File: src/rtl/apb_pkg.sv
// apb_pkg: shared response codes, bridge FSM states and default APB widths
package apb_pkg;
  localparam int ADDR_WIDTH = 32;
  localparam int DATA_WIDTH = 32;
  localparam int SLV_ADDR_WIDTH = 3;
  typedef enum logic [1:0] {APB_OKAY, APB_SLVERR, APB_DECERR, APB_TIMEOUT} apb_resp_e;
  typedef enum logic [1:0] {BR_IDLE, BR_SETUP, BR_ACCESS, BR_RESP} apb_br_state_e;
endpackage

File: src/rtl/apb_resp_mux.sv
// apb_resp_mux: picks the indexed completer's read data and handshake, ignoring all others
module apb_resp_mux
  import apb_pkg::*;
#(
  parameter int NUM_SLAVES = 4,
  parameter int DATA_WIDTH = apb_pkg::DATA_WIDTH,
  parameter int IDX_WIDTH  = apb_pkg::SLV_ADDR_WIDTH
) (
  input  logic [IDX_WIDTH-1:0]             idx,
  input  logic [NUM_SLAVES*DATA_WIDTH-1:0] prdata,
  input  logic [NUM_SLAVES-1:0]            pready,
  input  logic [NUM_SLAVES-1:0]            pslverr,
  output logic [DATA_WIDTH-1:0]            rdata,
  output logic                             ready,
  output logic                             slverr
);
  // only the matching lane is read, so X on unselected completers never propagates
  always_comb begin
    rdata = '0;
    ready = 1'b0;
    slverr = 1'b0;
    for (int i = 0; i < NUM_SLAVES; i++)
      if (int'(idx) == i) begin
        rdata = prdata[i*DATA_WIDTH +: DATA_WIDTH];
        ready = pready[i];
        slverr = pslverr[i];
      end
  end
endmodule

File: src/rtl/apb_nslave_bridge.sv
// apb_nslave_bridge: request/response port to N APB completers with decode error, timeout and error count
module apb_nslave_bridge
  import apb_pkg::*;
#(
  parameter int NUM_SLAVES     = 4,
  parameter int ADDR_WIDTH     = apb_pkg::ADDR_WIDTH,
  parameter int DATA_WIDTH     = apb_pkg::DATA_WIDTH,
  parameter int SLV_IDX_WIDTH  = apb_pkg::SLV_ADDR_WIDTH,
  parameter int TIMEOUT_CYCLES = 16
) (
  input  logic                             pclk,
  input  logic                             presetn,
  input  logic                             req_valid,
  output logic                             req_ready,
  input  logic [SLV_IDX_WIDTH-1:0]         req_slv,
  input  logic [ADDR_WIDTH-1:0]            req_addr,
  input  logic                             req_write,
  input  logic [DATA_WIDTH-1:0]            req_wdata,
  output logic                             rsp_valid,
  output logic [DATA_WIDTH-1:0]            rsp_rdata,
  output apb_resp_e                        rsp_code,
  output logic [15:0]                      err_count,
  output logic [ADDR_WIDTH-1:0]            paddr,
  output logic [NUM_SLAVES-1:0]            psel,
  output logic                             penable,
  output logic                             pwrite,
  output logic [DATA_WIDTH-1:0]            pwdata,
  input  logic [NUM_SLAVES*DATA_WIDTH-1:0] prdata,
  input  logic [NUM_SLAVES-1:0]            pready,
  input  logic [NUM_SLAVES-1:0]            pslverr
);
  localparam int CW = $clog2(TIMEOUT_CYCLES);
  apb_br_state_e state, state_nx;
  apb_resp_e code_nx;
  logic [SLV_IDX_WIDTH-1:0] idx;
  logic [CW-1:0] cnt;
  logic [DATA_WIDTH-1:0] sel_rdata;
  logic sel_ready, sel_err, accept, timeout;

  apb_resp_mux #(.NUM_SLAVES(NUM_SLAVES), .DATA_WIDTH(DATA_WIDTH), .IDX_WIDTH(SLV_IDX_WIDTH)) u_mux (
    .idx(idx), .prdata(prdata), .pready(pready), .pslverr(pslverr),
    .rdata(sel_rdata), .ready(sel_ready), .slverr(sel_err)
  );

  assign req_ready = state == BR_IDLE && presetn;
  assign accept = req_valid && req_ready;
  assign rsp_valid = state == BR_RESP;
  assign penable = state == BR_ACCESS;
  assign psel = (state == BR_SETUP || state == BR_ACCESS) ? NUM_SLAVES'(1) << idx : '0;
  assign timeout = cnt == CW'(TIMEOUT_CYCLES - 1);

  // state register; reset drops every strobe at once and discards any pending response
  always_ff @(posedge pclk or negedge presetn)
    if (!presetn) state <= BR_IDLE;
    else state <= state_nx;

  // next state and the response code to latch on entry to RESP
  always_comb begin
    state_nx = state;
    code_nx = APB_OKAY;
    case (state)
      BR_IDLE: if (accept) begin
        state_nx = int'(req_slv) >= NUM_SLAVES ? BR_RESP : BR_SETUP;
        code_nx = APB_DECERR;
      end
      BR_SETUP: state_nx = BR_ACCESS;
      BR_ACCESS: if (sel_ready) begin
        state_nx = BR_RESP;
        code_nx = sel_err ? APB_SLVERR : APB_OKAY;
      end else if (timeout) begin
        state_nx = BR_RESP;
        code_nx = APB_TIMEOUT;
      end
      default: state_nx = BR_IDLE;
    endcase
  end

  // request capture, access timer, response latch and saturating error counter
  always_ff @(posedge pclk or negedge presetn)
    if (!presetn) begin
      idx <= '0;
      paddr <= '0;
      pwrite <= 1'b0;
      pwdata <= '0;
      cnt <= '0;
      rsp_code <= APB_OKAY;
      rsp_rdata <= '0;
      err_count <= '0;
    end else begin
      if (accept) begin
        idx <= req_slv;
        paddr <= req_addr;
        pwrite <= req_write;
        pwdata <= req_wdata;
      end
      cnt <= state == BR_ACCESS ? cnt + 1'b1 : '0;
      if (state != BR_RESP && state_nx == BR_RESP) begin
        rsp_code <= code_nx;
        rsp_rdata <= (code_nx == APB_OKAY && !pwrite) ? sel_rdata : '0;
      end
      if (rsp_valid && rsp_code != APB_OKAY && err_count != 16'hFFFF) err_count <= err_count + 16'd1;
    end
endmodule

File: config.mk
export PLATFORM = ihp-sg13g2
export DESIGN_NAME = apb_nslave_bridge
export DESIGN_NICKNAME = d
export VERILOG_FILES = /design/src/rtl/apb_pkg.sv /design/src/rtl/apb_resp_mux.sv /design/src/rtl/apb_nslave_bridge.sv
export SDC_FILE = /design/constraint.sdc
export NUM_CORES = 1
export LEC_CHECK = 0
export ABC_AREA = 1
export BUFFER_PORTS_ARGS = -buffer_cell sg13g2_buf_2
export CAP_MARGIN = 10
export CELL_PAD_IN_SITES_DETAIL_PLACEMENT = 2
export CELL_PAD_IN_SITES_GLOBAL_PLACEMENT = 2
export CORE_AREA = 30 30 235 217
export DETAILED_ROUTE_END_ITERATION = 6
export DIE_AREA = 0 0 265 247
export GPL_TIMING_DRIVEN = 0
export PLACE_DENSITY = 0.95
export SLEW_MARGIN = 20
export SYNTH_ARGS = -nofsm -noshare
export SYNTH_HDL_FRONTEND = slang
export SYNTH_HIERARCHICAL = 1
export SYNTH_SLANG_ARGS = --single-unit
File: constraint.sdc
create_clock -name pclk -period 3.2 [get_ports pclk]
set_clock_uncertainty 0.05 [all_clocks]
set_input_delay 0.64 -clock pclk [delete_from_list [all_inputs] [get_ports pclk]]
set_output_delay 0.64 -clock pclk [all_outputs]
set_load 0.02 [all_outputs]
==> results of run 1 <==
==> per-stage QoR <==
stage	hold WS (ns)	util	setup slack, ns	cells
2_1_floorplan	0.196	-	1.29	726
3_3_place_gp	0.206	0.393	-0.627	1054
3_5_place_dp	0.216	0.403	0.000750	1106
4_1_cts	0.224	0.443	0.406	1159
5_1_grt	0.232	0.443	0.202	1159
6_report	0.218	0.443	0.488	1159
==> power breakdown <==
part           internal (mW)  total, mW  switching, mW
clock                   1.48       2.12          0.639
sequential              2.91       3.16          0.247
combinational           1.02       2.48           1.46
total                   5.41       7.76           2.34
==> cell families after synthesis <==
| family | synth area share |
|---|---|
| AOI/OAI and AO/OA | 0.0334 |
| xor gates and xnor gates | 0.00732 |
| buffers and inverters | 0.0781 |
| DFF | 0.510 |
| muxes | 0.0976 |
| and+or+nand+nor | 0.273 |
==> synthesized netlist by cell type, types with 3 or more instances <==
cell type	n
dfrbpq_1	124
nand2_1	102
nor2b_1	95
nor2_1	82
inv_1	76
mux2_1	64
o21ai_1	36
nor2b_2	30
nor3_1	21
nand3_1	19
buf_1	13
nand2_2	13
buf_2	9
a21oi_1	5
buf_16	4
buf_4	4
inv_2	4
nor3_2	4
nor4_1	4
xnor2_1	4
buf_8	3
==> final cells by class <==
type,instances,area (um^2),area share
Timing Repair Buffer,380,3350,0.200
Inverter,80,443,0.0264
Buffer,33,486,0.0290
Clock buffer,49,1500,0.0896
Clock inverter,4,21.8,0.00130
Multi-Input combinational cell,489,4900,0.292
Sequential cell,124,6070,0.362
==> routing by layer <==
| metal | share of wire | up-vias |
|---|---|---|
| Metal5 | 0 | - |
| Metal4 | 0.013 | 0 |
| Metal3 | 0.44 | 59 |
| Metal2 | 0.54 | 3127 |
| Metal1 | - | 3243 |
==> registers in the layout, summed over array words and instances (netlist names) <==
register / cells
err_count: 16
state: 2
idx: 3
pwdata: 32
pwrite: 1
rsp_code: 2
paddr: 32
cnt: 4
rsp_rdata: 32
==> final timing paths <==
kind                            slack (ns)  cells past startpoint             to
max in group asynchronous             1.70                      5      paddr[25]
worst min register to register        0.22                      1         cnt[0]
min in group asynchronous             0.62                      2   rsp_rdata[4]
worst min-delay path                  0.22                      1         cnt[0]
worst max register to register        0.59                     17  rsp_rdata[18]
worst max-delay path                  0.49                     17  rsp_rdata[18]
==> metrics, run 1 <==
post-CTS setup buffers 0; Tmin final 2.71 ns; fillers 2516; initial antenna violation count 0; Worst-Skew Late Latency 0.37 ns; CP peak stage delay 0.26 ns; Metal2 WL 25900 um; Reg clk slew, reported paths 0.02 ns; main flop type after synthesis dfrbpq_1; RR Startpoint idx[1]; Metal3 global-route usage 0.149; first-pass GRT wire length 65400 um; Cell Area, Synth 0.0119 mm^2; largest net degree at the start of global routing 17; DR WL/cell 41.0 um; initial core utilization 0.314; Yosys reg bits 124; Core Box Area 0.0379 mm^2; Power Density 462 mW/mm^2; Total GRT Usage 0.0939; crit path buf inv count 9; Metal4 WL post-DR 603 um; Worst Path Max Fanout 8; Inserted Diodes 0; post-cts hold buffer count 0; Port-buffer cells 328; Die W 265 um; worst slew pin tran 0.301 ns; commonest non-fill, non-tap cell in the layout buf_2; Worst EP required 3.37 ns; dpl hpwl 38500 um; Yosys warning count 4; vias in the first global route 7136; outcome complete, but fails checks; maximum clock path buffer count 3; n_taps 0; CP Capture Type flop; cell area after layout 0.0168 mm^2; global route overflow 0; Max Cap Viol 0; Synth cell types 29; Final Cycle Share 0.848; violated checks fanout limit; Leakage 1420 nW; hold_sp cnt[0]; H-tree lvl count 5; placed instance area 0.0153 mm^2; share of post-route cells with drive strength above 1 0.388; crit-path cells buf_2 -> buf_1 -> buf_1 -> inv_1 -> nor3_2 -> nand2_1 -> buf_2 -> inv_2 -> nand2_1 -> nand2_1 -> nand2_1 -> nor2b_1 -> nand3_1 -> buf_1 -> buf_2 -> buf_1 -> o21ai_1; Final Hold Violating Endpoints 0; # setup viols final 0; f_max 369 MHz; CTS buffer count 49; Top Usage Layer GRT Metal2; post-synth net total 933; WL final 47500 um; most frequent cells in the layout buf_2, dfrbpq_1, nand2_1; Residual DRC 0; Die ar. 0.0655 mm^2; Setup TNS 0 ns; via count 6429; Syn Area/Cell 16.4 um^2; Pre-antenna DRT Iters 4; post-synthesis sequential area ratio 0.510; I/O pin count 329; routing usage on Metal2 0.234; fin nets 1364; Slew headroom 0.880; Area growth, synth to finish 41.0%; Die Span Y 247 um; largest area contributor in the netlist dfrbpq_1; Hold Crit Class reg -> reg; DRT iter0 DRCs 293; Metal4 Usage GRT 0.000655; Power, Total 7.76 mW; root buf cell buf_8; Worst EP arrival 2.88 ns; max-fanout violation count 1; peak supply drop 5.69 mV; Synth area leaders dfrbpq_1, mux2_1, nor2b_1; CTS tree done; Setup crit start presetn; CP Class in -> reg; kind of start point of the critical path primary input; Synth top area share 0.510; Metal3 wire length 21000 um; Slowest cell on crit path buf_1; Mapped Cells 726; RSZ-0062 raised after global routing no; row cnt 49; DRT antenna net count 0; vias per cell 5.55; PostCTS Resize Cnt 0; delay-heaviest family, CP buffers and inverters; clk sinks 124; routability cong. 0.609; Final Max Slew Viols 0
(Power assumes the default switching activity.)
==> run 2: changes to the inputs <==
--- a/config.mk
+++ b/config.mk
@@ -10,11 +10,11 @@
 export CAP_MARGIN = 10
 export CELL_PAD_IN_SITES_DETAIL_PLACEMENT = 2
 export CELL_PAD_IN_SITES_GLOBAL_PLACEMENT = 2
-export CORE_AREA = 30 30 235 217
+export CORE_AREA = 30 30 253 234
 export DETAILED_ROUTE_END_ITERATION = 6
-export DIE_AREA = 0 0 265 247
+export DIE_AREA = 0 0 283 264
 export GPL_TIMING_DRIVEN = 0
-export PLACE_DENSITY = 0.95
+export PLACE_DENSITY = 0.89
 export SLEW_MARGIN = 20
 export SYNTH_ARGS = -nofsm -noshare
 export SYNTH_HDL_FRONTEND = slang
==> constraint.sdc (replaced) <==
create_clock -name pclk -period 2.29 [get_ports pclk]
set_clock_uncertainty 0.05 [all_clocks]
set_input_delay 0.458 -clock pclk [delete_from_list [all_inputs] [get_ports pclk]]
set_output_delay 0.458 -clock pclk [all_outputs]
set_load 0.02 [all_outputs]
==> metrics, run 2 (synthesized netlist as in run 1, its figures left out) <==
share of post-route cells with drive strength above 1 0.401 (+0.0129); routability cong. 0.621 (+2.1%); via count 6333 (-1.5%); Power Density 644 mW/mm^2 (+39%); biggest regs paddr: 32 flops, pwdata: 32 flops, rsp_rdata: 32 flops; Area growth, synth to finish 41.4%; fillers 3059 (+22%); max-fanout violation count 1 (unchanged); Worst R2R Path Depth 13 (-4); CP Class reg -> reg; n_taps 0 (unchanged); DRT iter0 DRCs 208 (-29%); row cnt 53 (+8.2%); Max Cap Viol 0 (unchanged); fin nets 1364 (unchanged); Inserted Diodes 0 (unchanged); CP Capture Type flop; outcome complete, but fails checks; commonest non-fill, non-tap cell in the layout buf_2; Worst EP required 2.48 ns (-0.89 ns); Switching Power 3.24 mW (+38%); Worst Path Max Fanout 8 (unchanged); min setup slack post-route 0.251 ns (-0.237 ns); Final Hold Violating Endpoints 0 (unchanged); dpl ws -0.958 ns (-0.958 ns); Reg power frac 0.405 (-0.002); global route overflow 0 (unchanged); Residual DRC 0 (unchanged); initial core utilization 0.267 (-0.0475); Pre-antenna DRT Iters 4 (unchanged); CTS buffer count 49 (unchanged); CTS tree done; Total GRT Usage 0.0807 (-0.0132); Final Cycle Share 0.890; kind of start point of the critical path flop; Internal Power 7.59 mW (+40%); worst slew pin tran 0.305 ns (+0.00413 ns); vias per cell 5.46 (-1.5%); # setup viols final 0 (unchanged); H-tree lvl count 5 (unchanged); placed instance area 0.0152 mm^2 (about the same); cell area after layout 0.0168 mm^2 (+0.28%); root buf cell buf_8; Port-buffer cells 328 (unchanged); f_max 490 MHz; largest net degree at the start of global routing 17 (unchanged); Worst EP arrival 2.23 ns (-0.65 ns); Core Box Area 0.0446 mm^2 (+18%); Worst-Skew Late Latency 0.38 ns (about the same); peak supply drop 6.51 mV (+14%); vias in the first global route 7193 (+0.80%); Die W 283 um (+6.8%); dpl hpwl 38600 um (+0.18%); Comb power frac 0.322 (+0.003); WL final 46700 um (-1.7%); maximum clock path buffer count 3 (unchanged); most frequent cells in the layout buf_2, dfrbpq_1, nand2_1; Clock Power Share 0.273 (about the same); post-cts hold buffer count 0 (unchanged); Final Max Slew Viols 0 (unchanged); first-pass GRT wire length 64500 um (-1.4%); DR WL/cell 40.3 um (-1.7%); hold path cells 3 (+2); Die Span Y 264 um (+6.9%); Leakage 1830 nW (+29%); initial antenna violation count 0 (unchanged); violated checks fanout limit; Slew headroom 0.878 (-0.00165); Die ar. 0.0747 mm^2 (+14%); I/O pin count 329 (unchanged); Reg clk slew, reported paths 0.03 ns (about the same); DRT antenna net count 0 (unchanged); clk sinks 124 (unchanged); switching share of power 0.299 (-0.00322); Hold Crit Class in -> reg; Tmin final 2.04 ns
==> run 2: cell count changes in the layout (fill, tap and decap cells not counted) <==
cell and change:
nor2b_1 -1, dfrbpq_2 +1, nor2b_2 +1, nand2_1 -1, buf_1 -12, buf_4 +3, dfrbpq_1 -1, buf_2 +9
nand2_2 +1
==> run 2: final timing paths <==
| path | startpoint | slack, ns | endpoint |
|---|---|---|---|
| max | err_count[0] | 0.25 | err_count[5] |
| min | req_write | 0.22 | pwrite |
| max reg2reg | err_count[0] | 0.25 | err_count[5] |
| min reg2reg | cnt[0] | 0.23 | cnt[0] |
| max in group asynchronous | presetn | 1.03 | paddr[26] |
| min in group asynchronous | presetn | 0.49 | pwrite |
==> run 2: power by group through the flow <==
stage                     registers, mW  clock network, mW  logic, mW
after global placement             4.36                  0       3.29
final                              4.39               2.96       3.49
after detailed placement           4.40                  0       3.48
after floorplan                    4.76                  0       1.52
after global routing               4.46               3.12       3.81
after CTS                          4.40               3.00       3.54
==> run 2: worst max-delay path, stage by stage (launching register included) <==
cell and delay [ns]:
dfrbpq_1 0.24, nand2_2 0.09, nor3_2 0.09, nand4_1 0.22, nor3_2 0.18, nand4_1 0.23, nor3_2 0.16, nand3_1 0.11
buf_4 0.12, buf_16 0.08, buf_1 0.18, nand2_2 0.06, nand2_1 0.05, nand2_1 0.03
==> run 2: stage by stage <==
step            util  power [mW]  hold WS, ns  setup TNS, ns  cells
2_1_floorplan      -        6.28        0.196              0    726
3_3_place_gp   0.333        7.66        0.207         -94.62   1054
3_5_place_dp   0.342        7.88        0.219         -30.76   1105
4_1_cts        0.376        10.9        0.200              0   1158
5_1_grt        0.377        11.4        0.182       -0.00238   1159
6_report       0.377        10.8        0.219              0   1159
==> run 2: routing by layer <==
metal | GRT usage | part of all wire | up-vias | routed length, um
Metal5 | 0 | 0 | - | 0
Metal2 | 0.194 | 0.53 | 3040 | 24500
Metal4 | 0.000691 | 0.0072 | 0 | 338
Metal1 | - | - | 3251 | -
Metal3 | 0.134 | 0.47 | 42 | 21800
==> run 2: what timing repair did <==
item | in CTS | in global routing
setup buffers | 2 | 1
resized for setup | 9 | 9
endpoints found under the setup margin | 36 | 27
pin swaps | 1 | 1
==> run 2: cell type report <==
class	count	area, um^2	area share
Clock buffer	49	1500	0.0894
Timing Repair Buffer	380	3380	0.201
Buffer	33	495	0.0294
Inverter	80	443	0.0263
Sequential cell	124	6080	0.361
Multi-Input combinational cell	489	4900	0.291
Clock inverter	4	21.8	0.00129
==> run 3: changes to the inputs <==
--- a/config.mk
+++ b/config.mk
@@ -14,7 +14,7 @@
 export DETAILED_ROUTE_END_ITERATION = 6
 export DIE_AREA = 0 0 283 264
 export GPL_TIMING_DRIVEN = 0
-export PLACE_DENSITY = 0.89
+export PLACE_DENSITY = 0.81
 export SLEW_MARGIN = 20
 export SYNTH_ARGS = -nofsm -noshare
 export SYNTH_HDL_FRONTEND = slang
==> constraint.sdc (replaced) <==
create_clock -name pclk -period 2.29 [get_ports pclk]
set_clock_uncertainty 0.05 [all_clocks]
set_input_delay 0.1145 -clock pclk [delete_from_list [all_inputs] [get_ports pclk]]
set_output_delay 0.1145 -clock pclk [all_outputs]
set_load 0.02 [all_outputs]
==> metrics, run 3 (synthesized netlist as in run 1, its figures left out) <==
outcome complete, but fails checks; violated checks fanout limit; Port-buffer cells 328 (unchanged); Worst R2R End err_count[13]; Final Cycle Share 0.932 (+0.0413); largest net degree at the start of global routing 17 (unchanged); Total GRT Usage 0.0881 (+0.00737); n_taps 0 (unchanged); Tmin final 2.13 ns (+0.0945 ns); Worst Path Max Fanout 8 (unchanged); Max Cap Viol 0 (unchanged); Power, Total 11.0 mW (+1.5%); Die W 283 um (unchanged); root buf cell buf_8; DRT iter0 DRCs 365 (+75%); Hold Path End rsp_rdata[28]; kind of start point of the critical path flop; peak supply drop 7.47 mV (+15%); max-fanout violation count 1 (unchanged); min setup slack post-route 0.156 ns (-0.0945 ns); hold path cells 6 (+3); CTS buffer count 49 (unchanged); most frequent cells in the layout buf_2, dfrbpq_1, nand2_1; maximum clock path buffer count 3 (unchanged); post-layout util 0.402 (+0.0250); Worst EP required 2.50 ns (+0.02 ns); vias in the first global route 7560 (+5.1%); WL final 50600 um (+8.4%); Area growth, synth to finish 50.8%; RSZ-0062 raised after global routing no; Slew headroom 0.873 (-0.00472); DRT antenna net count 0 (unchanged); Power Density 613 mW/mm^2 (-4.8%); fillers 3013 (-1.5%); CP Class reg -> reg; clk sinks 124 (unchanged); first-pass GRT wire length 70200 um (+8.9%); row cnt 53 (unchanged); Hold Crit Class in -> reg; Core Box Area 0.0446 mm^2 (unchanged); Worst R2R Path Depth 14 (+1); initial antenna violation count 0 (unchanged); global route overflow 0 (unchanged); CP Capture Type flop; Setup crit start err_count[0]; DR WL/cell 41.2 um (+2.2%); share of post-route cells with drive strength above 1 0.378 (-0.0237); Die ar. 0.0747 mm^2 (unchanged); Worst EP arrival 2.34 ns (+0.11 ns); worst slew pin tran 0.317 ns (+0.0118 ns); Pre-antenna DRT Iters 4 (unchanged); I/O pin count 329 (unchanged); Reg clk slew, reported paths 0.03 ns (about the same); # setup viols final 0 (unchanged); Die Span Y 264 um (unchanged); Final Max Slew Viols 0 (unchanged); dpl ws -0.455 ns (+0.503 ns); fin nets 1434 (+5.1%); biggest regs paddr: 32 flops, pwdata: 32 flops, rsp_rdata: 32 flops; f_max 469 MHz (-4.4%); Final Hold Violating Endpoints 0 (unchanged); Leakage 1780 nW (-2.7%); via count 6657 (+5.1%); CTS tree done; Residual DRC 0 (unchanged); RR Startpoint err_count[0]; Worst-Skew Late Latency 0.38 ns (about the same); Inserted Diodes 0 (unchanged); worst reg-to-reg setup slack 0.16 ns (-0.09 ns); commonest non-fill, non-tap cell in the layout buf_2; H-tree lvl count 5 (unchanged); initial core utilization 0.267 (unchanged); routability cong. 0.614 (-1.2%); vias per cell 5.42 (-0.87%); hold_sp prdata[92]; dpl hpwl 38700 um (+0.23%)
==> run 3: cell types whose count changed in the layout (fill, tap and decap cells not counted) <==
cell,change
dlygate4sd3_1,+68
a21oi_1,-1
buf_4,-2
buf_1,+4
a21oi_2,+1
==> run 3: worst max path at each step <==
stage               endpoint  slack, ns  cells past startpoint
3_3_place_gp    rsp_rdata[9]      -1.16                     14
2_1_floorplan  rsp_rdata[10]       0.65                     15
4_1_cts        rsp_rdata[11]      0.009                     18
5_1_grt        rsp_rdata[10]       0.01                     18
6_report       err_count[13]       0.16                     14
3_5_place_dp   rsp_rdata[11]      -0.45                     17
==> run 3: layout make-up <==
class	count	area (um^2)	area share
flip-flops and latches	124	6080	0.339
multi-input cells	489	4910	0.274
repair buffers	450	4500	0.251
clock buffers	49	1500	0.0838
plain buffers	33	488	0.0272
inverters	80	443	0.0247
clock inverters	4	21.8	0.00121
==> run 3: what timing repair did <==
| item | CTS | global route |
|---|---|---|
| endpoints found under the setup margin | 33 | 33 |
| gates cloned | 0 | 0 |
| gates resized for setup | 5 | 9 |
| hold buffers | 68 | 0 |
| setup buffers | 2 | 2 |
| pin swaps | 1 | 0 |
| hold endpoints to repair | 69 | 0 |
==> run 3: worst max-delay path, stage by stage, from the launching register on <==
cell and delay (ns):
dfrbpq_1 0.26, nand2_2 0.11, nor3_2 0.10, nand4_1 0.11
buf_2 0.12, nor3_2 0.14, nand4_1 0.25, nor3_2 0.18
nand3_1 0.13, buf_4 0.13, buf_16 0.08, buf_1 0.20
nand2_2 0.08, nand2_2 0.05, nand2_1 0.04
==> run 3: metal layers <==
layer   track usage  vias to the layer above  routed length [um]  part of all wire
Metal2        0.222                     3198               27400              0.54
Metal3        0.138                       74               22200              0.44
Metal1            -                     3385                   -                 -
Metal5            0                        -                   0                 0
Metal4      0.00213                        0                 940             0.019
==> run 3: through the flow <==
step	setup TNS [ns]	instances	area [um^2]	hold slack [ns]
global placement	-64.37	1054	14900	0.206
floorplan	0	726	11900	0.162
CTS	0	1227	17900	0.0334
finish	0	1229	17900	0.0514
detailed placement	-11.28	1104	15200	0.218
global route	0	1229	17900	0.0573
==> run 3: report_power, final <==
| part | switching [mW] | internal [mW] |
|---|---|---|
| clock network | 0.899 | 2.07 |
| registers | 0.354 | 4.07 |
| logic | 2.09 | 1.51 |
